### src/rtl/keypad_scan_debounce.sv
// Row/column matrix keypad scanner: finds a pressed key, debounces press and release,
// and hands one linear key code per press to the consumer through a valid/ready handshake.
module keypad_scan_debounce #(
    parameter int ROWS            = 4,
    parameter int COLS            = 4,
    parameter int DEBOUNCE_CYCLES = 2,
    parameter int CODE_W          = $clog2(ROWS*COLS)
) (
    input  logic              clk_div,
    input  logic              rst,
    input  logic [ROWS-1:0]   sync_row,
    output logic [COLS-1:0]   col,
    output logic [CODE_W-1:0] key_code,
    output logic              key_valid,
    input  logic              key_ready,
    output logic              key_held
);

    localparam int CIDX_W = $clog2(COLS);
    localparam int ROW_W  = $clog2(ROWS);
    localparam int CNT_W  = 4;
    localparam logic [CNT_W-1:0]  DEB_LAST = CNT_W'(DEBOUNCE_CYCLES);
    localparam logic [CIDX_W-1:0] C_LAST   = CIDX_W'(COLS-1);

    typedef enum logic [2:0] {
        IDLE = 3'd0,
        SCAN = 3'd1,
        DEB  = 3'd2,
        EMIT = 3'd3,
        REL  = 3'd4
    } state_t;

    state_t             state_q,    state_d;
    logic [CIDX_W-1:0]  c_q,        c_d;
    logic [ROWS-1:0]    row_pat_q,  row_pat_d;
    logic [CNT_W-1:0]   cnt_q,      cnt_d;
    logic [CODE_W-1:0]  key_code_q, key_code_d;

    logic [CNT_W-1:0]   cnt_inc;
    logic [COLS-1:0]    col_onehot;
    logic [ROW_W-1:0]   low_row;
    logic [CODE_W-1:0]  deb_code;

    assign cnt_inc = cnt_q + CNT_W'(1);

    generate
        for (genvar gi = 0; gi < COLS; gi++) begin : g_col_dec
            assign col_onehot[gi] = (c_q == CIDX_W'(gi));
        end
    endgenerate

    // Descending loop so the lowest set row index is the one left standing
    always_comb begin
        low_row = '0;
        for (int r = ROWS - 1; r >= 0; r--) begin
            if (row_pat_q[r]) begin
                low_row = ROW_W'(r);
            end
        end
    end

    assign deb_code = CODE_W'(int'(low_row) * COLS + int'(c_q));

    always_ff @(posedge clk_div) begin
        if (rst) begin
            state_q    <= IDLE;
            c_q        <= '0;
            row_pat_q  <= '0;
            cnt_q      <= '0;
            key_code_q <= '0;
        end else begin
            state_q    <= state_d;
            c_q        <= c_d;
            row_pat_q  <= row_pat_d;
            cnt_q      <= cnt_d;
            key_code_q <= key_code_d;
        end
    end

    always_comb begin
        state_d    = state_q;
        c_d        = c_q;
        row_pat_d  = row_pat_q;
        cnt_d      = cnt_q;
        key_code_d = key_code_q;
        case (state_q)
            IDLE: begin
                if (sync_row != '0) begin
                    state_d = SCAN;
                    c_d     = '0;
                end
            end
            SCAN: begin
                if (sync_row != '0) begin
                    row_pat_d = sync_row;
                    cnt_d     = '0;
                    state_d   = DEB;
                end else if (c_q == C_LAST) begin
                    state_d = IDLE;
                end else begin
                    c_d = c_q + CIDX_W'(1);
                end
            end
            DEB: begin
                if (sync_row == row_pat_q) begin
                    cnt_d = cnt_inc;
                    if (cnt_inc == DEB_LAST) begin
                        key_code_d = deb_code;
                        state_d    = EMIT;
                    end
                end else begin
                    state_d = IDLE;
                end
            end
            EMIT: begin
                if (key_ready) begin
                    cnt_d   = '0;
                    state_d = REL;
                end
            end
            REL: begin
                if (sync_row == '0) begin
                    cnt_d = cnt_inc;
                    if (cnt_inc == DEB_LAST) begin
                        state_d = IDLE;
                    end
                end else begin
                    cnt_d = '0;
                end
            end
            default: begin
                state_d = IDLE;
            end
        endcase
    end

    // Outputs depend on the state register only
    always_comb begin
        col       = '1;
        key_valid = 1'b0;
        key_held  = 1'b0;
        case (state_q)
            SCAN, DEB: col       = col_onehot;
            EMIT:      key_valid = 1'b1;
            REL:       key_held  = 1'b1;
            default:   col       = '1;
        endcase
    end

    assign key_code = key_code_q;

endmodule
### config.mk
export PLATFORM = asap7
export DESIGN_NAME = keypad_scan_debounce
export DESIGN_NICKNAME = d
export VERILOG_FILES = /design/src/rtl/keypad_scan_debounce.sv
export SDC_FILE = /design/constraint.sdc
export NUM_CORES = 1
export LEC_CHECK = 0
export BUFFER_PORTS_ARGS = -buffer_cell BUFx3_ASAP7_75t_R
export CAP_MARGIN = 20
export CORE_UTILIZATION = 50
export CORNER = BC
export DETAILED_ROUTE_END_ITERATION = 16
export PLACE_DENSITY = 0.7
export SETUP_SLACK_MARGIN = 5.0
export SLEW_MARGIN = 10
export SYNTH_ARGS = -nofsm -noshare
export SYNTH_HDL_FRONTEND = slang
export SYNTH_SLANG_ARGS = --single-unit
### constraint.sdc
# times in ps, capacitances in fF
create_clock -name clk_div -period 230 [get_ports clk_div]
set_input_delay 11.5 -clock clk_div [delete_from_list [all_inputs] [get_ports clk_div]]
set_output_delay 11.5 -clock clk_div [all_outputs]
set_load 1 [all_outputs]
==> impl_metrics.csv, run 1 <==
group,metric,value,unit
synth,yosysSeqAreaShare,0.317,
cells_and_area,n_antenna_cell,0,
clock_tree,path_clk_slew,22,ps
drt,firstDrtPassIters,3,
global_route,grt_pass1_wl,486,um
clock_tree,cts_setup_buffers,0,
floorplanning,rows,20,
drt,wl_m4,19,um
setup_path,timing.rr.end,"key_code[3]",
setup_path,startpoint,"state_q[0]",
placement,port_buffers,16,
global_route,grt_max_degree,17,
clock_tree,cts_resized,0,
setup_path,slowest_delay,57,ps
floorplanning,dieWidth,7.60,um
floorplanning,die_area,57.7,um^2
synth,synth_top_area_frac,0.317,
power,p_per_area,16300,nW/um^2
cells_and_area,final_cell_mix,"INVx1, DFFHQNx1, BUFx3, AO21x1",
setup_path,cp-start-kind,"flop",
timing,worst_slew_pin_slew,71.6,ps
cells_and_area,final_area,18.0,um^2
cells_and_area,synthToLayoutAreaGrowth,14.7,%
cells_and_area,multiInputGateArea,9.07,um^2
timing,setup_viol,0,
synth,netlist.top_cell.by_area,"DFFHQNx1",
setup_path,critPathKind,"reg2out",
cells_and_area,final-instance-count-excl-fill,187,
worst_hold_path,hold_path_end,"row_pat_q[0]",
setup_path,cp_max_fo,7,
timing,finalClockSkew,2.00,ps
drt,wirelength,283,um
clock_tree,cts_tree,"done",
worst_hold_path,hp-start,"sync_row[0]",
timing,setup_ws,22.3,ps
setup_path,reg2regPathDepth,5,
clock_tree,cts_hold_buf,2,
timing,relSlewSlack,0.776,
timing,whs,3.74,ps
drt,vias,1172,
setup_path,critPathSlowestCell,"DFFHQNx1",
synth,synth_nets,140,
floorplanning,die_h,7.60,um
timing,hold_viol,0,
synth,synthCells,133,
cells_and_area,final-seq-area,4.96,um^2
timing,fin_setup_tns,0,ps
floorplanning,coreArea,30.0,um^2
synth,synth_seq_cells,17,
clock_tree,cts_buffer_depth,2,
flow_run,cap_violations,0,
drt,viasPerCell,6.27,
floorplanning,io_pins,17,
worst_hold_path,hp-class,"in2reg",
timing,period_share,0.903,
outcome,outcome,"complete, no violations",
clock_tree,cts_buffers,3,
setup_path,required,219,ps
cells_and_area,final_util,0.598,
timing,rsz0062_at_grt,"no",
cells_and_area,layout_commonest_cell,"INVx1",
synth,synth_cell_types,27,
placement,dp_slack,31.6,ps
drt,m2_length,114,um
drt,wl_m3,140,um
global_route,grt_pass1_vias,1107,
clock_tree,cts.sinks,17,
power,p_leak,11.7,nW
synth,synth_area,15.7,um^2
clock_tree,root_buffer,"BUFx2",
drt,wl_per_cell,1.51,um
setup_path,worstPathArrival,196,ps
worst_hold_path,whs_path_depth,3,
placement,post-place-cells,181,
timing,fmax,4.81,GHz
cells_and_area,nNetsFinal,155,
placement,hpwl,221,um
clock_tree,clock_latency,32,ps
power,total_power,0.292,mW
setup_path,worstPathCellList,"INVx2 -> AND3x1 -> NOR2x1 -> AO21x1 -> BUFx3",
synth,yosysWarnings,1,
drt,drtIter0Drc,23,
setup_path,crit_path_end_kind,"primary output",
global_route,overflow,0,
global_route,grt_usage,0.0643,
placement,place_area,17.5,um^2
placement,gp_congestion,0.501,
synth,yosys-top-cells-area,"DFFHQNx1, AO21x1, INVx1",
floorplanning,initial_core_util,0.521,
power,peakVddDrop,7.49,mV
drt,drc,0,
setup_path,rrSetupSlack,33,ps
synth,postSynthAreaPerCell,0.118,um^2
setup_path,critical-path-top-delay-family,"flip-flops",
cells_and_area,drive_above_1_share,0.293,
setup_path,crit_buf_inv,2,
setup_path,r2r_start,"state_q[1]",
clock_tree,htree_levels,1,
timing,slew_violations,0,
drt,ant_nets,0,
cells_and_area,fillCellCount,177,
timing,period_needed,208,ps
-- tightest hold or removal path: cells and delay by family --
family | cells | cell delay, ps
AO/OA/AOI/OAI | 1 | 14
buffers and inverters | 1 | 11
AND/OR/NAND/NOR | 1 | 13
-- how the worst max path moves through the flow --
stage	end	cells past startpoint
final	col[2]	5
after global routing	col[2]	5
after CTS	col[2]	5
after detailed placement	key_code[3]	5
after global placement	key_code[3]	5
after floorplan	key_code[3]	6
-- flip-flops by register name, indices dropped and copies added, names as in the netlist --
name       count
key_code       4
cnt_q          4
state_q        3
row_pat_q      4
c_q            2
-- cells by family (layout without fill, tap and decap cells) --
| kind of cell | count (synthesis) | in the layout | share of synthesized area |
|---|---|---|---|
| buffers and inverters | 28 | 42 | 0.104 |
| AO/OA/AOI/OAI | 35 | 35 | 0.242 |
| flip-flops | 17 | 17 | 0.317 |
| AND/OR/NAND/NOR | 49 | 49 | 0.294 |
| XOR/XNOR | 4 | 4 | 0.0428 |
-- cell usage after synthesis --
library cell	instances
AND2x2	6
AND3x1	7
AND4x1	5
AND4x2	1
AO21x1	12
AO221x1	1
AO22x1	3
AO32x1	4
AOI211x1	1
AOI21x1	3
BUFx2	4
BUFx3	4
BUFx6f	1
DFFHQNx1	17
INVx1	18
INVx2	1
NAND2x1	6
NOR2x1	8
NOR3x1	2
OA211x2	4
OA21x2	5
OAI21x1	2
OR2x2	1
OR3x1	8
OR4x1	5
XOR2x1	2
XOR2x2	2
-- area by class of cell --
class,instances,share of cell area
multi-input combinational,88,0.505
sequential,17,0.276
timing repair buffer,19,0.0909
tap,40,0.0649
inverter,19,0.0471
clock buffer,4,0.0162
-- report_power, final --
group	total, mW	switching (mW)	internal (mW)
sequential	0.133	0.0116	0.122
combinational	0.100	0.0461	0.0544
clock	0.0586	0.0354	0.0233
total	0.292	0.0930	0.199
-- per-layer routing --
metal | vias to the layer above | track usage | share of wire
M6 | 0 | 0 | 0
M2 | 623 | 0.147 | 0.40
M3 | 51 | 0.126 | 0.49
M7 | - | 0 | 0
M4 | 11 | 0.0171 | 0.067
M1 | 487 | - | -
M5 | 0 | 0.0255 | 0.032
No activity file was read; power rests on OpenSTA's default activity.
==> run 2, diff against run 1 <==
--- a/config.mk
+++ b/config.mk
@@ -5,12 +5,13 @@
 export SDC_FILE = /design/constraint.sdc
 export NUM_CORES = 1
 export LEC_CHECK = 0
+export ABC_AREA = 1
 export BUFFER_PORTS_ARGS = -buffer_cell BUFx3_ASAP7_75t_R
 export CAP_MARGIN = 20
 export CORE_UTILIZATION = 50
 export CORNER = BC
 export DETAILED_ROUTE_END_ITERATION = 16
-export PLACE_DENSITY = 0.7
+export PLACE_DENSITY = 0.69
 export SETUP_SLACK_MARGIN = 5.0
 export SLEW_MARGIN = 10
 export SYNTH_ARGS = -nofsm -noshare
==> impl_metrics.csv, run 2 <==
group,metric,value,unit
power,p_int,0.240,mW
timing,finalClockSkew,3.29,ps
drt,wl_m4,22,um
cells_and_area,n_antenna_cell,0,
power,pwr-share-seq,0.357,
cells_and_area,final_util,0.590,
timing,hold_viol,0,
global_route,overflow,0,
drt,wl_per_cell,1.41,um
synth,yosysSeqAreaShare,0.240,
placement,gp_congestion,0.506,
setup_path,cp_max_fo,7,
floorplanning,io_pins,17,
cells_and_area,nNetsFinal,190,
clock_tree,cts_hold_buf,1,
synth,synth_cell_types,27,
power,power_switching,0.167,mW
clock_tree,cts.sinks,17,
timing,relSlewSlack,0.792,
synth,synth_area,20.7,um^2
global_route,grt_pass1_wl,554,um
clock_tree,cts_tree,"done",
setup_path,critPathKind,"reg2out",
power,p_sw_frac,0.410,
timing,rsz0062_at_grt,"no",
drt,ant_nets,0,
timing,fmax,5.14,GHz
drt,firstDrtPassIters,2,
timing,period_share,0.847,
power,p_per_area,17400,nW/um^2
placement,port_buffers,16,
synth,async_flop_share,0,
timing,period_needed,195,ps
floorplanning,rows,23,
setup_path,crit_path_end_kind,"primary output",
timing,setup_viol,0,
power,peakVddDrop,5.43,mV
global_route,grt_pass1_vias,1265,
clock_tree,path_clk_slew,22,ps
synth,synthCells,164,
clock_tree,cts_resized,0,
drt,drc,0,
drt,viasPerCell,5.96,
synth,netlist.top_cell.by_area,"DFFHQNx1",
synth,yosysMostFrequentCell,"INVx1",
outcome,outcome,"complete, no violations",
cells_and_area,final_area,23.3,um^2
clock_tree,root_buffer,"BUFx2",
cells_and_area,final_cell_mix,"INVx1, DFFHQNx1, NOR2x1, AOI21x1, BUFx3",
drt,wirelength,322,um
drt,vias,1358,
synth,postSynthAreaPerCell,0.126,um^2
timing,worst_slew_pin_slew,66.4,ps
setup_path,worstPathArrival,183,ps
synth,synth_commonest_cells,"INVx1, DFFHQNx1, AOI21x1, NOR2x1, NAND2x1",
drt,wl_m3,153,um
synth,yosysWarnings,1,
floorplanning,dieWidth,8.43,um
worst_hold_path,hp-class,"in2reg",
setup_path,cp-start-kind,"flop",
placement,place_area,22.9,um^2
power,combPwrFrac,0.499,
timing,fin_setup_tns,0,ps
clock_tree,cts_buffer_depth,2,
drt,drtIter0Drc,14,
clock_tree,cts_setup_buffers,0,
synth,synth_top_area_frac,0.240,
floorplanning,die_area,71.1,um^2
synth,synth_nets,171,
timing,slew_violations,0,
global_route,grt_max_degree,12,
floorplanning,initial_core_util,0.522,
floorplanning,die_h,8.43,um
placement,dp_slack,41.6,ps
global_route,grt_usage,0.0609,
cells_and_area,drive_above_1_share,0.346,
power,p_leak,15.0,nW
setup_path,required,219,ps
power,clkPwrFrac,0.144,
flow_run,cap_violations,0,
cells_and_area,synthToLayoutAreaGrowth,12.9,%
cells_and_area,layout_commonest_cell,"INVx1",
synth,synth_seq_cells,17,
cells_and_area,final-seq-area,4.96,um^2
floorplanning,coreArea,39.6,um^2
cells_and_area,multiInputGateArea,13.9,um^2
clock_tree,htree_levels,1,
clock_tree,cts_buffers,3,
placement,hpwl,272,um
clock_tree,clock_latency,33,ps
drt,m2_length,139,um
synth,synth_top_flop_cell,"DFFHQNx1",
cells_and_area,fillCellCount,208,
timing,setup_ws,35.3,ps
synth,yosys-top-cells-area,"DFFHQNx1, AOI21x1, NAND3x1",
==> run 2: changes by cell type after synthesis, moves of 8 or more <==
cell     previous run  this run
NAND2x1             6        15
OR3x1               8         0
AOI21x1             3        16
NAND3x1             0         9
NOR2x1              8        16
OAI21x1             2        12
==> run 2: worst paths after layout <==
kind,slack (ps),to,start,depth (start not counted)
worst max register to register,45,cnt_q[2],state_q[2],7
worst min-delay path,3,cnt_q[3],rst,3
worst max-delay path,35,col[2],state_q[2],5
worst min register to register,37,key_code[0],key_code[0],1
==> run 2: layout make-up <==
| type | instances | area share |
|---|---|---|
| well taps | 46 | 0.0575 |
| clock buffers | 4 | 0.0125 |
| flip-flops and latches | 17 | 0.212 |
| repair buffers | 18 | 0.0662 |
| multi-input cells | 119 | 0.597 |
| inverters | 24 | 0.0550 |
==> run 2: layer usage <==
layer	up-vias	global-route usage	share of wire
M7	-	0	0
M6	0	0	0
M5	0	0.00819	0.019
M4	6	0.0204	0.068
M3	46	0.117	0.48
M2	739	0.151	0.43
M1	567	-	-
==> run 2: cell families after synthesis <==
| logic type | count (synthesis) | share of synthesized area |
|---|---|---|
| compound gates | 41 | 0.221 |
| xor+xnor | 11 | 0.0853 |
| flops | 17 | 0.240 |
| buf+inv | 28 | 0.0867 |
| simple gates | 67 | 0.367 |
==> run 2: critical path, cell delays in order (launching register included) <==
cell,delay (ps)
DFFHQNx1,66
NAND2x2,15
NOR2x2,20
NOR2x1,17
AO21x1,18
BUFx3,13
==> run 2: power groups by stage <==
| stage | clock network, mW | registers, mW | logic (mW) |
|---|---|---|---|
| after floorplan | 0 | 0.142 | 0.187 |
| final | 0.0587 | 0.145 | 0.203 |
| after global routing | 0.0624 | 0.146 | 0.212 |
| after detailed placement | 0 | 0.150 | 0.203 |
| after CTS | 0.0592 | 0.145 | 0.204 |
| after global placement | 0 | 0.150 | 0.201 |
==> run 2: metrics by stage <==
| step | instances | hold WS, ps | power, mW |
|---|---|---|---|
| after detailed placement | 222 | 29.4 | 0.354 |
| after global placement | 222 | 29.6 | 0.351 |
| after floorplan | 164 | 22.6 | 0.329 |
| after CTS | 227 | 0.413 | 0.409 |
| after global routing | 228 | 3.12 | 0.421 |
| final | 228 | 3.41 | 0.407 |
==> run 3, diff against run 2 <==
--- a/config.mk
+++ b/config.mk
@@ -11,7 +11,7 @@
 export CORE_UTILIZATION = 50
 export CORNER = BC
 export DETAILED_ROUTE_END_ITERATION = 16
-export PLACE_DENSITY = 0.69
+export PLACE_DENSITY = 0.72
 export SETUP_SLACK_MARGIN = 5.0
 export SLEW_MARGIN = 10
 export SYNTH_ARGS = -nofsm -noshare
==> constraint.sdc (replaced) <==
# times in ps, capacitances in fF
create_clock -name clk_div -period 170 [get_ports clk_div]
set_input_delay 8.5 -clock clk_div [delete_from_list [all_inputs] [get_ports clk_div]]
set_output_delay 8.5 -clock clk_div [all_outputs]
set_load 1 [all_outputs]
==> impl_metrics.csv, run 3 (synthesized netlist as in run 2, its figures left out) <==
group,metric,value,unit
setup_path,crit_path_end_kind,"primary output",
timing,period_needed,178,ps
setup_path,r2r_start,"state_q[1]",
global_route,grt_max_degree,11,
worst_hold_path,hold_path_end,"row_pat_q[1]",
worst_hold_path,hp-class,"in2reg",
outcome,outcome,"finished, violations left",
power,peakVddDrop,6.30,mV
power,p_leak,19.3,nW
cells_and_area,synthToLayoutAreaGrowth,29.1,%
setup_path,rrSetupSlack,-3,ps
timing,fmax,5.61,GHz
timing,finalClockSkew,2.20,ps
drt,wirelength,395,um
floorplanning,dieWidth,8.43,um
timing,period_share,1.05,
power,total_power,0.643,mW
global_route,grt_usage,0.0759,
clock_tree,htree_levels,1,
cells_and_area,nNetsFinal,219,
flow_run,cap_violations,0,
clock_tree,clock_latency,33,ps
drt,ant_nets,0,
floorplanning,die_area,71.1,um^2
cells_and_area,final-seq-area,4.99,um^2
placement,port_buffers,16,
clock_tree,cts.sinks,17,
worst_hold_path,hp-start,"sync_row[1]",
clock_tree,root_buffer,"BUFx2",
drt,drc,0,
timing,hold_viol,0,
placement,gp_congestion,0.507,
drt,firstDrtPassIters,2,
clock_tree,path_clk_slew,24,ps
timing,rsz0062_at_grt,"yes",
global_route,grt_pass1_vias,1536,
global_route,grt_pass1_wl,664,um
floorplanning,rows,23,
floorplanning,coreArea,39.6,um^2
placement,dp_slack,-3.05,ps
global_route,overflow,0,
setup_path,critPathKind,"reg2out",
setup_path,worstPathArrival,170,ps
drt,viasPerCell,5.82,
timing,relSlewSlack,0.790,
drt,drtIter0Drc,36,
timing,setup_ws,-8.14,ps
cells_and_area,drive_above_1_share,0.474,
setup_path,cp_max_fo,3,
setup_path,reg2regPathDepth,7,
floorplanning,io_pins,17,
clock_tree,cts_tree,"done",
setup_path,timing.rr.end,"cnt_q[1]",
timing,setup_viol,12,
floorplanning,die_h,8.43,um
cells_and_area,multiInputGateArea,14.3,um^2
floorplanning,initial_core_util,0.522,
worst_hold_path,whs_path_depth,3,
cells_and_area,fillCellCount,222,
power,p_per_area,24100,nW/um^2
clock_tree,cts_buffers,3,
cells_and_area,layout_commonest_cell,"BUFx3",
drt,vias,1497,
timing,fin_setup_tns,-39.4,ps
cells_and_area,final_util,0.674,
placement,place_area,24.2,um^2
setup_path,required,162,ps
cells_and_area,n_antenna_cell,0,
cells_and_area,final_area,26.7,um^2
clock_tree,cts_buffer_depth,2,
cells_and_area,final_cell_mix,"BUFx3, INVx1, AOI21x1, DFFHQNx1",
placement,hpwl,296,um
outcome,violations,"setup timing",
drt,wl_per_cell,1.54,um
setup_path,cp-start-kind,"flop",
timing,slew_violations,0,
timing,worst_slew_pin_slew,67.2,ps
run 3: cell count changes in the layout (fill, tap and decap cells not counted), sizes merged:
cell  previous run  this run
BUF             22        51
run 3: metrics by stage:
stage                     cells  hold slack, ps
after global routing        257            8.92
after CTS                   255            8.37
after global placement      235            26.7
final                       257            9.14
after floorplan             164            19.6
after detailed placement    235            27.0
run 3: report_power, final:
group          leakage, nW  switching, mW  internal, mW
combinational         16.3          0.190         0.184
clock                0.174         0.0513        0.0315
sequential            2.87         0.0146         0.172
total                 19.3          0.256         0.388
run 3: worst max path at each step:
| stage | startpoint | end | slack, ps | cells after the start |
|---|---|---|---|---|
| final | state_q[1] | col[1] | -8 | 6 |
| after global routing | state_q[1] | col[1] | -13 | 6 |
| after CTS | state_q[1] | col[1] | -8 | 6 |
| after detailed placement | state_q[1] | cnt_q[1] | -3 | 6 |
| after global placement | state_q[1] | cnt_q[2] | -1 | 6 |
| after floorplan | state_q[1] | key_code[2] | 4 | 7 |
run 3: final cells by class:
cell class,instances,area share
clock buffer,4,0.0109
inverter,24,0.0497
multi-input combinational,119,0.537
sequential,17,0.187
tap,46,0.0503
timing repair buffer,47,0.165
run 3: per-layer routing:
| layer | GRT usage | up-vias | wire length [um] | part of all wire |
|---|---|---|---|---|
| M1 | - | 625 | - | - |
| M2 | 0.163 | 812 | 158 | 0.40 |
| M3 | 0.163 | 46 | 206 | 0.52 |
| M4 | 0.0150 | 14 | 15 | 0.038 |
| M5 | 0.0271 | 0 | 13 | 0.033 |
| M6 | 0 | 0 | 0 | 0 |
| M7 | 0 | - | 0 | 0 |
run 3: critical path, stage by stage (launching register included):
cell and delay (ps):
DFFHQNx2 56, INVx4 9, AND3x4 22, BUFx6f 14
NOR2x2 6, AO21x1 16, BUFx3 13
run 3: repair_timing:
| action | CTS | global route |
|---|---|---|
| endpoints found under the setup margin | 12 | 22 |
| setup buffers | 12 | 2 |
| hold endpoints to repair | 10 | 0 |
| resized for setup | 12 | 6 |
| pin swaps | 7 | 10 |
| hold buffers | 4 | 0 |
